`config.mk`:
```
export PLATFORM = ihp-sg13g2
export DESIGN_NAME = serial_adder_ctrl
export DESIGN_NICKNAME = d
export VERILOG_FILES = /design/src/rtl/serial_adder_pkg.sv /design/src/rtl/serial_adder_ctrl_sreg_piso.sv /design/src/rtl/serial_adder_ctrl.sv
export SDC_FILE = /design/constraint.sdc
export NUM_CORES = 1
export LEC_CHECK = 0
export ABC_AREA = 0
export BUFFER_PORTS_ARGS = -buffer_cell sg13g2_buf_2
export CAP_MARGIN = 20
export CELL_PAD_IN_SITES_DETAIL_PLACEMENT = 1
export CELL_PAD_IN_SITES_GLOBAL_PLACEMENT = 2
export CORE_MARGIN = 20
export CORE_UTILIZATION = 33
export CTS_CLUSTER_SIZE = 7
export DETAILED_ROUTE_END_ITERATION = 10
export PLACE_DENSITY_LB_ADDON = 0.15
export SKIP_CTS_REPAIR_TIMING = 1
export SYNTH_ARGS = -nofsm -noshare
export SYNTH_HDL_FRONTEND = slang
export SYNTH_SLANG_ARGS = --single-unit
```
`constraint.sdc`:
```
create_clock -name clk -period 0.8 [get_ports clk]
set_input_delay 0.04 -clock clk [delete_from_list [all_inputs] [get_ports clk]]
set_output_delay 0.04 -clock clk [all_outputs]
set_load 0.01 [all_outputs]
```
`src/rtl/serial_adder_pkg.sv`:
```
// Shared definitions for the bit-serial adder sequencer: FSM state encoding
// and the default operand width.
package serial_adder_pkg;

    localparam int WIDTH_DEF = 8;

    typedef enum logic [1:0] {
        IDLE = 2'd0,
        RUN  = 2'd1,
        DONE = 2'd2
    } state_e;

endpackage

```
`src/rtl/serial_adder_ctrl_sreg_piso.sv`:
```
// Parallel-in serial-out right-shift register; the LSB is presented on sout
// and zeros are shifted in from the top.
module sreg_piso #(
    parameter int WIDTH = 8
) (
    input  logic             clk,
    input  logic             rst_n,
    input  logic             load,
    input  logic             shift,
    input  logic [WIDTH-1:0] din,
    output logic             sout
);

    logic [WIDTH-1:0] sr_q;
    logic [WIDTH-1:0] sr_d;

    // A logical shift keeps the WIDTH=1 case legal without a part-select.
    always_comb begin
        sr_d = sr_q;
        if (load) begin
            sr_d = din;
        end else if (shift) begin
            sr_d = sr_q >> 1;
        end
    end

    always_ff @(posedge clk or negedge rst_n) begin
        if (!rst_n) begin
            sr_q <= '0;
        end else begin
            sr_q <= sr_d;
        end
    end

    assign sout = sr_q[0];

endmodule

```
`src/rtl/serial_adder_ctrl.sv`:
```
// WIDTH-bit ripple-in-time adder: streams operand bits LSB first through an
// external 1-bit full-adder cell and gathers the sum with a start/done handshake.
module serial_adder_ctrl
    import serial_adder_pkg::*;
#(
    parameter int WIDTH = WIDTH_DEF
) (
    input  logic             clk,
    input  logic             rst_n,
    input  logic             start,
    input  logic [WIDTH-1:0] op_a,
    input  logic [WIDTH-1:0] op_b,
    input  logic             cin,
    output logic             fa_a,
    output logic             fa_b,
    output logic             fa_cin,
    input  logic             fa_sum,
    input  logic             fa_cout,
    output logic             busy,
    output logic             done,
    output logic [WIDTH-1:0] sum,
    output logic             cout
);

    localparam int CNT_W = $clog2(WIDTH + 1);
    localparam logic [CNT_W-1:0] LAST_BIT = CNT_W'(WIDTH - 1);

    state_e           state_q, state_d;
    logic [CNT_W-1:0] count_q, count_d;
    logic             carry_q, carry_d;
    logic [WIDTH-1:0] sum_q,   sum_d;
    logic             busy_q,  busy_d;
    logic             done_q,  done_d;

    logic             op_load;
    logic             op_shift;
    logic             a_bit;
    logic             b_bit;

    sreg_piso #(.WIDTH(WIDTH)) u_a_sr (
        .clk   (clk),
        .rst_n (rst_n),
        .load  (op_load),
        .shift (op_shift),
        .din   (op_a),
        .sout  (a_bit)
    );

    sreg_piso #(.WIDTH(WIDTH)) u_b_sr (
        .clk   (clk),
        .rst_n (rst_n),
        .load  (op_load),
        .shift (op_shift),
        .din   (op_b),
        .sout  (b_bit)
    );

    always_comb begin
        state_d  = state_q;
        count_d  = count_q;
        carry_d  = carry_q;
        sum_d    = sum_q;
        busy_d   = busy_q;
        done_d   = 1'b0;
        op_load  = 1'b0;
        op_shift = 1'b0;

        case (state_q)
            IDLE: begin
                if (start) begin
                    op_load = 1'b1;
                    carry_d = cin;
                    count_d = '0;
                    busy_d  = 1'b1;
                    state_d = RUN;
                end
            end

            RUN: begin
                // Sum bits enter at the MSB so bit 0 lands in place after WIDTH shifts.
                op_shift = 1'b1;
                sum_d    = (sum_q >> 1) | (WIDTH'(fa_sum) << (WIDTH - 1));
                carry_d  = fa_cout;
                count_d  = count_q + CNT_W'(1);
                if (count_q == LAST_BIT) begin
                    done_d  = 1'b1;
                    state_d = DONE;
                end
            end

            DONE: begin
                busy_d  = 1'b0;
                state_d = IDLE;
            end

            default: begin
                busy_d  = 1'b0;
                state_d = IDLE;
            end
        endcase
    end

    always_ff @(posedge clk or negedge rst_n) begin
        if (!rst_n) begin
            state_q <= IDLE;
            count_q <= '0;
            carry_q <= 1'b0;
            sum_q   <= '0;
            busy_q  <= 1'b0;
            done_q  <= 1'b0;
        end else begin
            state_q <= state_d;
            count_q <= count_d;
            carry_q <= carry_d;
            sum_q   <= sum_d;
            busy_q  <= busy_d;
            done_q  <= done_d;
        end
    end

    // The cell only sees live operands while RUN; elsewhere it idles at zero.
    assign fa_a   = (state_q == RUN) && a_bit;
    assign fa_b   = (state_q == RUN) && b_bit;
    assign fa_cin = (state_q == RUN) && carry_q;

    assign busy = busy_q;
    assign done = done_q;
    assign sum  = sum_q;
    assign cout = carry_q;

endmodule

```
Word-level counts from Yosys, hierarchy flattened --
Cells that the tools add are included.
Storage, ports and cells: bits of input ports 22, register bits after elaboration 33
Operators by class: eq/ne operators 4, add/sub/neg operators 1, bitwise operators 2, multiplexer cells 18, reductions and logical operators 9
Operators with widths (number):
- $mux 8 | 4
- $or 7x8->8 | 1
- $pmux 4 s2 | 1
- $mux 1 | 7
- $reduce_and 2->1 | 3
- $add 4x1->4 const B | 1
- $eq 4x3->1 const B | 1
- $mux 2 | 2
- $mux 4 | 1
- $ne 2x2->1 const B | 2
- $pmux 1 s2 | 2
- $pmux 2 s2 | 1
- $reduce_bool 2->1 | 2
- $logic_and 1x1->1 | 3
- $eq 2x1->1 const B | 1
- $logic_not 2->1 | 1
- $not 1->1 | 1

Longest topological paths before layout --
Gate-level depths: netlist of the first run.
depth in word-level cells 4, depth in mapped cells 4, mapped depth without buffers 3

Cells and area by module --
Synthesis of the first run repeated with hierarchy kept, for this count alone.
Second synthesis, totals: cells, all modules 118, area, all modules 2821.3 um^2
Modules (own cells, without submodules):
- sreg_piso | times used 2, cells an instance 27, area each 731.2 um^2
- serial_adder_ctrl | times used 1, cells an instance 64, area each 1358.9 um^2

Least setup slack after synthesis of the first run --
No wires, ideal clock.
kind register -> register, start point reg state_q[0], end point reg sum_q[7] (netlist: sum[7]), data arrival time 0.649 ns, period minus slack after synthesis 0.771 ns, setup time 0.122 ns, stages on the path, launching flop included 4, required time 0.678 ns, slack 0.029 ns, cell sequence dfrbpq_1 buf_8 nor2b_2 mux2_1
Between the ends: word-level cells in the longest chain between the ends 1
RTL lines:
- from (decl) | line serial_adder_ctrl.sv:28 | state_e state_q, state_d;
- from (signal assigned) | line serial_adder_ctrl.sv:112 | state_q <= state_d;
- $eq 2x1->1 | line serial_adder_ctrl.sv:68 | case (state_q)
- to (signal assigned) | line serial_adder_ctrl.sv:115 | sum_q <= sum_d;
- to (decl) | line serial_adder_ctrl.sv:31 | logic [WIDTH-1:0] sum_q, sum_d;
No other way between the ends. A chain may end at the register's enable or synchronous reset.

Worst setup path in the final report of the first run --
start point reg state_q[0], end point out fa_b
Between the ends: word-level cells in the longest chain between the ends 2
RTL lines:
- $eq 2x1->1 | line serial_adder_ctrl.sv:123 | assign fa_b = (state_q == RUN) && b_bit;
- $logic_and 1x1->1 | line serial_adder_ctrl.sv:123
- to (decl) | line serial_adder_ctrl.sv:15 | output logic fa_b,
No other way between the ends.

==> impl_metrics.json, run 1 <==
{
  "power_density_nw_per_um2": 1709,
  "irDropWorstVdd_v": 0.008068,
  "multi_input_area_um2": 947.1,
  "path_buf_inv": 2,
  "finalNonFillerCells": 214,
  "grt_pass1_wl_um": 8870,
  "cpPeakStageDelay_ps": 200,
  "grt_usage": 0.04712,
  "clock.fmax_mhz": 1164,
  "syn_nets": 157,
  "drv_fanout": 0,
  "worstSetupStartpoint": "state_q[0]$_DFFE_PN0P_",
  "fin_worst_skew_ps": 2.310,
  "first_pass_iters": 4,
  "clockRootBuffer": "buf_4",
  "clk_path_buf_depth": 2,
  "grt_max_degree": 9,
  "drtIter0Drc": 53,
  "crit_chain": "nor2b_2 -> buf_2 -> and2_1 -> buf_2",
  "placed_cells": 186,
  "yosysSeqAreaShare": 0.5941,
  "dp_hpwl_um": 4329,
  "setup_ws_ps": -58.79,
  "post-route-util": 0.4466,
  "drt-wirelength-per-cell_um": 26.79,
  "grt_antenna_before_repair": 0,
  "fp.dieW_um": 130.8,
  "hold_viol": 0,
  "seqCellArea_um2": 1620,
  "drv_slew": 0,
  "gp_congestion": 0.5291,
  "cts_tree": "done",
  "reg2reg_depth": 6,
  "area_growth_syn_to_layout_pct": 28.73,
  "finalCritPeriodShare": 1.073,
  "die_h_um": 130.8,
  "hp-class": "input port to flop",
  "grt_pass1_vias": 1342,
  "violations": "negative setup slack",
  "fp-row-count": 23,
  "arrival_ps": 820,
  "whs_path_depth": 2,
  "rsz0062_at_grt": "true",
  "leakagePower_nw": 273.7,
  "yosys_warnings": 1,
  "hold_start": "fa_sum",
  "clk_latency_ps": 220,
  "power_mw": 5.988,
  "cp.depth": 4,
  "syn_area_um2": 2722,
  "cpLargestDelayFamily": "simple AND/OR/NAND/NOR gates",
  "crit_top_cell": "buf_2",
  "end_kind": "output pin",
  "io_pins": 36,
  "ys_ff_latch": 33,
  "antennaDiodeCount": 0,
  "antenna_left": 0,
  "synth_cells": 135,
  "critPathRequiredTime_ps": 760,
  "critPathKind": "flop to output pin",
  "cts-buffers-inserted": 9,
  "cp-start-kind": "flop",
  "portBuffers": 35,
  "routed_wl_um": 5733,
  "worst_pin_slew_ps": 227.6,
  "cts_sinks": 33,
  "r2r-start": "state_q[0]$_DFFE_PN0P_",
  "vias_per_cell": 5.930,
  "vias": 1269,
  "core_area_um2": 7845,
  "start_util": 0.3469,
  "fin_nets": 231,
  "fin_tns_setup_ps": -177.3,
  "die-area_um2": 17110,
  "remaining_drc_errors": 0,
  "syn_area_per_cell_um2": 20.16,
  "crit_fanout": 4,
  "status": "complete, but fails checks",
  "fill_cells": 557,
  "hold_slack_ps": 14.90,
  "ys_types": 19,
  "drive_above_1_share": 0.3224,
  "drv_cap": 0,
  "final-setup-viol-count": 8,
  "grt_overflow": 0,
  "cts-htree-levels": 3,
  "crit_slowest_cell": "dfrbpq_2",
  "relSlewSlack": 0.9092,
  "path_clk_slew_ps": 40,
  "period_minus_slack_ps": 858.8,
  "num_tap_cells": 0
}
routing by layer:
layer   GRT usage  up-vias  wire length, um
Metal1          -      672                -
Metal2     0.1231      591             3238
Metal3    0.07191        6             2480
Metal4          0        0               14
Metal5          0        -                0
synthesized netlist by cell type:
cell type,count,area [um2]
nand2_1,3,21.77
nor2_1,3,21.77
buf_4,1,14.52
mux2_1,11,199.6
nand2b_1,2,18.14
o21ai_1,36,326.6
or2_1,1,9.072
inv_1,4,21.77
buf_1,1,7.258
and2_1,5,45.36
dfrbpq_1,33,1617
nor2_2,1,10.89
nor3_1,3,27.22
nand3b_1,1,12.70
a22oi_1,17,184.4
buf_2,3,27.22
buf_8,4,94.35
nor2b_2,2,25.40
nand3_1,4,36.29
cell usage in the layout, fill, tap and decap left out:
cell	count
nand3b_1	1
nor2b_2	2
nand2_1	3
nor2_1	3
nand2b_1	2
buf_1	17
dlygate4sd3_1	2
inv_1	10
buf_4	10
a22oi_1	17
nor2_2	1
nand3_1	4
nor3_2	1
mux2_1	11
and2_1	5
dfrbpq_1	31
buf_8	7
nor3_1	2
o21ai_1	36
inv_2	1
buf_2	45
dfrbpq_2	2
or2_1	1
state kept, by name (all words and copies together), names as in the netlist:
signal and flops:
sum 8, u_b_sr.sr_q 8, busy 1, done 1, cout 1, count_q 4
state_q 2, u_a_sr.sr_q 8
cells by family after synthesis:
group	Yosys count	share of synthesized area
compound gates	53	0.1878
flops	33	0.5941
simple gates	25	0.08402
buf+inv	13	0.06068
mux	11	0.07335
where the power goes:
part	internal [mW]	total [mW]	switching (mW)
clock	0.438	0.861	0.422
combinational	0.942	1.70	0.760
sequential	3.17	3.43	0.260
total	4.55	5.99	1.44
final timing paths:
path	end	slack, ps
hold / removal	sum[7]$_DFFE_PN0P_	10
min in group asynchronous	count_q[0]$_DFFE_PN0P_	60
hold reg to reg	u_b_sr.sr_q[3]$_DFFE_PN0P_	300
max in group asynchronous	sum[5]$_DFFE_PN0P_	440
setup reg to reg	u_a_sr.sr_q[0]$_DFFE_PN0P_	-20
setup / recovery	fa_b	-60
layout make-up:
cell class	instances	share of cell area
clock inverters	7	0.01088
multi-input cells	89	0.2703
inverters	4	0.006732
clock buffers	9	0.03729
repair buffers	72	0.2123
flip-flops and latches	33	0.4625
per-stage QoR:
stage          worst slack [ps]  cell area [um2]
2_1_floorplan             29.11             2722
6_report                 -58.79             3504
3_5_place_dp             -14.89             3152
4_1_cts                  -254.2             3320
3_3_place_gp              9.346             3152
5_1_grt                  -132.5             3504
(Power assumes the default switching activity.)
==> run 2, diff against run 1 <==
CORE_UTILIZATION = 35   (was 33)
CTS_CLUSTER_DIAMETER = 80   (was default)
SYNTH_HIERARCHICAL = 1   (was default)
==> run 2 against run 1 <==
The flow still finishes with violations (negative setup slack). Total power up 16%. Setup slack worse by 64 ps. Via count down 15%. Non-clock buffer count up 4. Sequential share of layout area down 3.1 points. Synthesized cell count down 13%. Cell count down 4.7%. Die area down 1.6%. Clock power about the same. Fmax down 6.9%. Clock skew up 0.88 ps. Critical path type is now flop to flop. Critical endpoint is now u_b_sr/sr_q[0]$_DFFE_PN0P_. Largest cell class unchanged.
==> impl_metrics.json, run 2 <==
{
  "core_area_um2": 7762,
  "r2r_setup_slack_ps": -120,
  "grt_antenna_before_repair": 0,
  "drv_fanout": 0,
  "hold_start": "fa_cout",
  "leakagePower_nw": 261.9,
  "syn_area_um2": 2821,
  "fp.dieW_um": 129.8,
  "clock.fmax_mhz": 1084,
  "finalCritPeriodShare": 1.154,
  "synthTopCellsByArea": "dfrbpq_1 (57%), mux2_1 (24%), o21ai_1 (3.5%)",
  "clk_path_buf_depth": 2,
  "grt_usage": 0.04334,
  "ys.flop_type": "dfrbpq_1",
  "r2r-end": "u_b_sr/sr_q[0]$_DFFE_PN0P_",
  "rsz0062_at_grt": "true",
  "critPathRequiredTime_ps": 910,
  "post-synth-top-area-cell": "dfrbpq_1",
  "syn_area_per_cell_um2": 23.91,
  "drv_cap": 0,
  "cts_tree": "done",
  "fin_tns_setup_ps": -1782,
  "irDropWorstVdd_v": 0.02142,
  "io_pins": 36,
  "drv_slew": 0,
  "reg2reg_depth": 5,
  "fin_nets": 221,
  "first_pass_iters": 4,
  "yosys-top-cells-count": "mux2_1 (37), dfrbpq_1 (33), o21ai_1 (11)",
  "ys_ff_latch": 33,
  "setup_ws_ps": -122.8,
  "syn_nets": 140,
  "violations": "negative setup slack",
  "pre_cts_ws_ps": -82.42,
  "path_clk_slew_ps": 40,
  "hold_viol": 0,
  "hp-class": "input port to flop",
  "fin_worst_skew_ps": 3.187,
  "remaining_drc_errors": 0,
  "synth_top_area_share": 0.5730,
  "routed_wl_um": 5272,
  "cp-start-kind": "flop",
  "cts-buffers-inserted": 9,
  "grt_overflow": 0,
  "yosysSeqAreaShare": 0.5730,
  "final_cell_mix": "buf_2 (39), mux2_1 (37), dfrbpq_1 (31)",
  "gp_congestion": 0.5133,
  "vias": 1081,
  "end_kind": "flop",
  "ys_types": 22,
  "status": "complete, but fails checks",
  "cts-htree-levels": 3,
  "post-route-util": 0.4843,
  "synth_cells": 118,
  "fp-row-count": 23,
  "drt-wirelength-per-cell_um": 25.84,
  "r2r-start": "state_q[1]$_DFFE_PN0P_",
  "grt_max_degree": 9,
  "die-area_um2": 16840,
  "antennaDiodeCount": 0,
  "wl_metal4_um": 0,
  "worst_pin_slew_ps": 225.6,
  "area_growth_syn_to_layout_pct": 33.25,
  "clk_latency_ps": 220,
  "period_minus_slack_ps": 922.8,
  "die_h_um": 129.8,
  "critPathKind": "flop to flop",
  "power_density_nw_per_um2": 1840,
  "final-setup-viol-count": 28,
  "grt_pass1_vias": 1176,
  "metal2_length_um": 3050,
  "wl_metal3_um": 2221,
  "grt_pass1_wl_um": 7862,
  "crit_fanout": 4,
  "whs_path_depth": 3,
  "drtIter0Drc": 54,
  "cts_sinks": 33,
  "relSlewSlack": 0.9100,
  "drive_above_1_share": 0.3039,
  "mostFrequentLayoutCell": "buf_2",
  "antenna_left": 0,
  "dp_hpwl_um": 3815,
  "portBuffers": 35,
  "yosysMostFrequentCell": "mux2_1",
  "yosys_warnings": 5,
  "clockRootBuffer": "buf_4",
  "power_mw": 6.918,
  "start_util": 0.3635,
  "hold_slack_ps": 17.88,
  "vias_per_cell": 5.299,
  "arrival_ps": 1030,
  "num_tap_cells": 0,
  "min_to": "cout$_DFFE_PN0P_"
}
run 2: changes by cell type in the layout (fill, tap and decap cells not counted), moves of 3 or more:
| cell | change |
|---|---|
| a22oi_1 | -15 |
| buf_1 | -3 |
| buf_2 | -6 |
| dlygate4sd3_1 | +14 |
| mux2_1 | +26 |
| o21ai_1 | -25 |
run 2: area by class of cell:
class,instances,area [um2]
Fill cell,498,4003
Timing Repair Buffer,76,903.6
Clock inverter,7,38.10
Clock buffer,9,130.6
Multi-Input combinational cell,75,1032
Inverter,4,34.47
Sequential cell,33,1620
run 2: power breakdown:
group          internal, mW  total, mW  switching [mW]
Combinational          1.64       2.56           0.923
Sequential             3.23       3.50           0.267
Clock                 0.438      0.862           0.424
run 2: routing by layer:
layer / GRT usage / share of wire / vias to the layer above
Metal1: - / - / 607
Metal2: 0.1130 / 0.58 / 474
Metal3: 0.06649 / 0.42 / 0
Metal4: 0 / 0 / 0
Metal5: 0 / 0 / -
run 2: how the worst max path moves through the flow:
stage                      startpoint                    endpoint  slack (ps)  cells past startpoint
3_3_place_gp   state_q[1]$_DFFE_PN0P_  u_b_sr/sr_q[4]$_DFFE_PN0P_         -40                      5
4_1_cts        state_q[1]$_DFFE_PN0P_                      fa_cin        -150                      5
2_1_floorplan  state_q[1]$_DFFE_PN0P_  u_a_sr/sr_q[6]$_DFFE_PN0P_         -60                      6
6_report       state_q[1]$_DFFE_PN0P_  u_b_sr/sr_q[0]$_DFFE_PN0P_        -120                      5
5_1_grt        state_q[1]$_DFFE_PN0P_  u_b_sr/sr_q[2]$_DFFE_PN0P_        -160                      5
3_5_place_dp   state_q[1]$_DFFE_PN0P_  u_a_sr/sr_q[6]$_DFFE_PN0P_         -80                      5
run 2: kinds of logic (layout without fill, tap and decap cells):
logic type / after synthesis / in the layout / share of synthesized area
AOI/OAI and AO/OA: 14 / 14 / 0.04628
muxes: 37 / 37 / 0.2379
buffers and inverters: 10 / 96 / 0.06367
DFF: 33 / 33 / 0.5730
and+or+nand+nor: 24 / 24 / 0.07910
run 2: critical path: stages, from the launching register on:
cell and delay, ps:
dfrbpq_2 190, buf_1 80, nand2b_1 110, nor2_2 130
buf_2 140, mux2_1 170
run 2: through the flow:
stage          instances  instance area [um2]
4_1_cts              184                 3389
3_5_place_dp         168                 3221
2_1_floorplan        118                 2834
6_report             204                 3759
5_1_grt              204                 3759
3_3_place_gp         168                 3221
==> run 3, diff against run 2 <==
==> constraint.sdc (replaced) <==
create_clock -name clk -period 0.8 [get_ports clk]
set_input_delay 0.08 -clock clk [delete_from_list [all_inputs] [get_ports clk]]
set_output_delay 0.08 -clock clk [all_outputs]
set_load 0.01 [all_outputs]
==> run 3 against run 2 <==
The run still ends with negative setup slack unresolved. Total power increased by 3.0%. Setup slack got worse by 15 ps. Die area unchanged. Routed wire length decreased by 2.4%. Global-route usage decreased by 0.059 points. Design area decreased by 4.6%. Non-clock buffer count decreased by 11.
==> impl_metrics.json, run 3 (same netlist as run 2, synthesis figures left out) <==
{
  "final_cell_mix": "buf_2 (39), mux2_1 (37), dfrbpq_1 (32)",
  "vias_per_cell": 5.653,
  "grt_pass1_vias": 1163,
  "rsz0062_at_grt": "true",
  "power_density_nw_per_um2": 1987,
  "drtIter0Drc": 24,
  "end_kind": "output pin",
  "cts_tree": "done",
  "first_pass_iters": 4,
  "grt_overflow": 0,
  "critPathRequiredTime_ps": 720,
  "clock.fmax_mhz": 1066,
  "drv_fanout": 0,
  "num_tap_cells": 0,
  "fp.dieW_um": 129.8,
  "pre_cts_ws_ps": -77.54,
  "hold_viol": 0,
  "path_clk_slew_ps": 40,
  "core_area_um2": 7762,
  "period_minus_slack_ps": 937.8,
  "seqCellArea_um2": 1618,
  "finalCritPeriodShare": 1.172,
  "remaining_drc_errors": 0,
  "leakagePower_nw": 267.4,
  "io_pins": 36,
  "grt_antenna_before_repair": 0,
  "grt_usage": 0.04275,
  "wl_metal3_um": 2286,
  "die-area_um2": 16840,
  "multi_input_area_um2": 1032,
  "cts_sinks": 33,
  "start_util": 0.3635,
  "hold_slack_ps": 38.24,
  "worst_pin_slew_ps": 223.4,
  "cp-start-kind": "flop",
  "wl_metal4_um": 1,
  "antenna_left": 0,
  "arrival_ps": 860,
  "relSlewSlack": 0.9109,
  "drive_above_1_share": 0.3264,
  "routed_wl_um": 5144,
  "irDropWorstVdd_v": 0.008779,
  "final-setup-viol-count": 27,
  "critPathKind": "flop to output pin",
  "fp-row-count": 23,
  "clk_path_buf_depth": 2,
  "crit_fanout": 6,
  "fin_nets": 210,
  "cts-buffers-inserted": 9,
  "fin_area_um2": 3587,
  "clockRootBuffer": "buf_4",
  "violations": "negative setup slack",
  "area_growth_syn_to_layout_pct": 27.14,
  "grt_max_degree": 9,
  "clk_latency_ps": 220,
  "mostFrequentLayoutCell": "buf_2",
  "gp_congestion": 0.5132,
  "metal2_length_um": 2856,
  "drv_cap": 0,
  "portBuffers": 35,
  "antennaDiodeCount": 0,
  "hp-class": "input port to flop",
  "fin_worst_skew_ps": 5.914,
  "cts-htree-levels": 3,
  "setup_ws_ps": -137.8,
  "dp_hpwl_um": 3857,
  "drv_slew": 0,
  "drt-wirelength-per-cell_um": 26.65,
  "place_area_um2": 3222,
  "fin_tns_setup_ps": -2419,
  "die_h_um": 129.8,
  "fill_cells": 519,
  "vias": 1091,
  "grt_pass1_wl_um": 7768,
  "status": "complete, but fails checks"
}
run 3: cell types whose count changed in the layout (fill, tap and decap cells not counted), sizes merged:
| cell | previous run | this run |
|---|---|---|
| dlygate4sd3 | 16 | 0 |
| buf | 69 | 74 |
run 3: path summary, 6_finish.rpt:
check                      slack (ps)                    endpoint  cells past startpoint                   start
setup / recovery                 -140                        fa_a                      5  state_q[1]$_DFFE_PN0P_
hold / removal                     40  u_b_sr/sr_q[7]$_DFFE_PN0P_                      3                 op_b[7]
setup reg to reg                 -140  u_b_sr/sr_q[5]$_DFFE_PN0P_                      6  state_q[1]$_DFFE_PN0P_
hold reg to reg                   310            busy$_DFFE_PN0P_                      2        busy$_DFFE_PN0P_
max in group asynchronous         400          sum[1]$_DFFE_PN0P_                      2                   rst_n
min in group asynchronous         100  u_b_sr/sr_q[1]$_DFFE_PN0P_                      1                   rst_n
run 3: cell type report:
cell class	count	share of cell area
clock inverter	7	0.01062
sequential	33	0.4512
multi-input combinational	75	0.2878
inverter	4	0.009611
timing repair buffer	65	0.2044
clock buffer	9	0.03642
run 3: power by group:
part,total [mW],internal [mW],switching [mW]
Combinational,2.78,1.81,0.962
Sequential,3.50,3.23,0.269
Clock,0.853,0.438,0.415
run 3: critical path: stages, from the launching register on:
cell	delay (ps)
dfrbpq_1	190
nand2b_2	160
inv_8	60
buf_16	70
and2_1	80
buf_2	80
run 3: through the flow:
stage               total power [mW]  cells  utilization
floorplan                      5.288    118            -
global placement               5.788    169       0.4151
detailed placement             5.858    169       0.4151
CTS                            6.732    185       0.4369
global route                   7.499    193       0.4621
finish                         7.126    193       0.4621
run 3: layer usage:
metal | part of all wire | track usage
Metal5 | 0 | 0
Metal3 | 0.44 | 0.06834
Metal2 | 0.56 | 0.1077
Metal4 | 0.00019 | 0
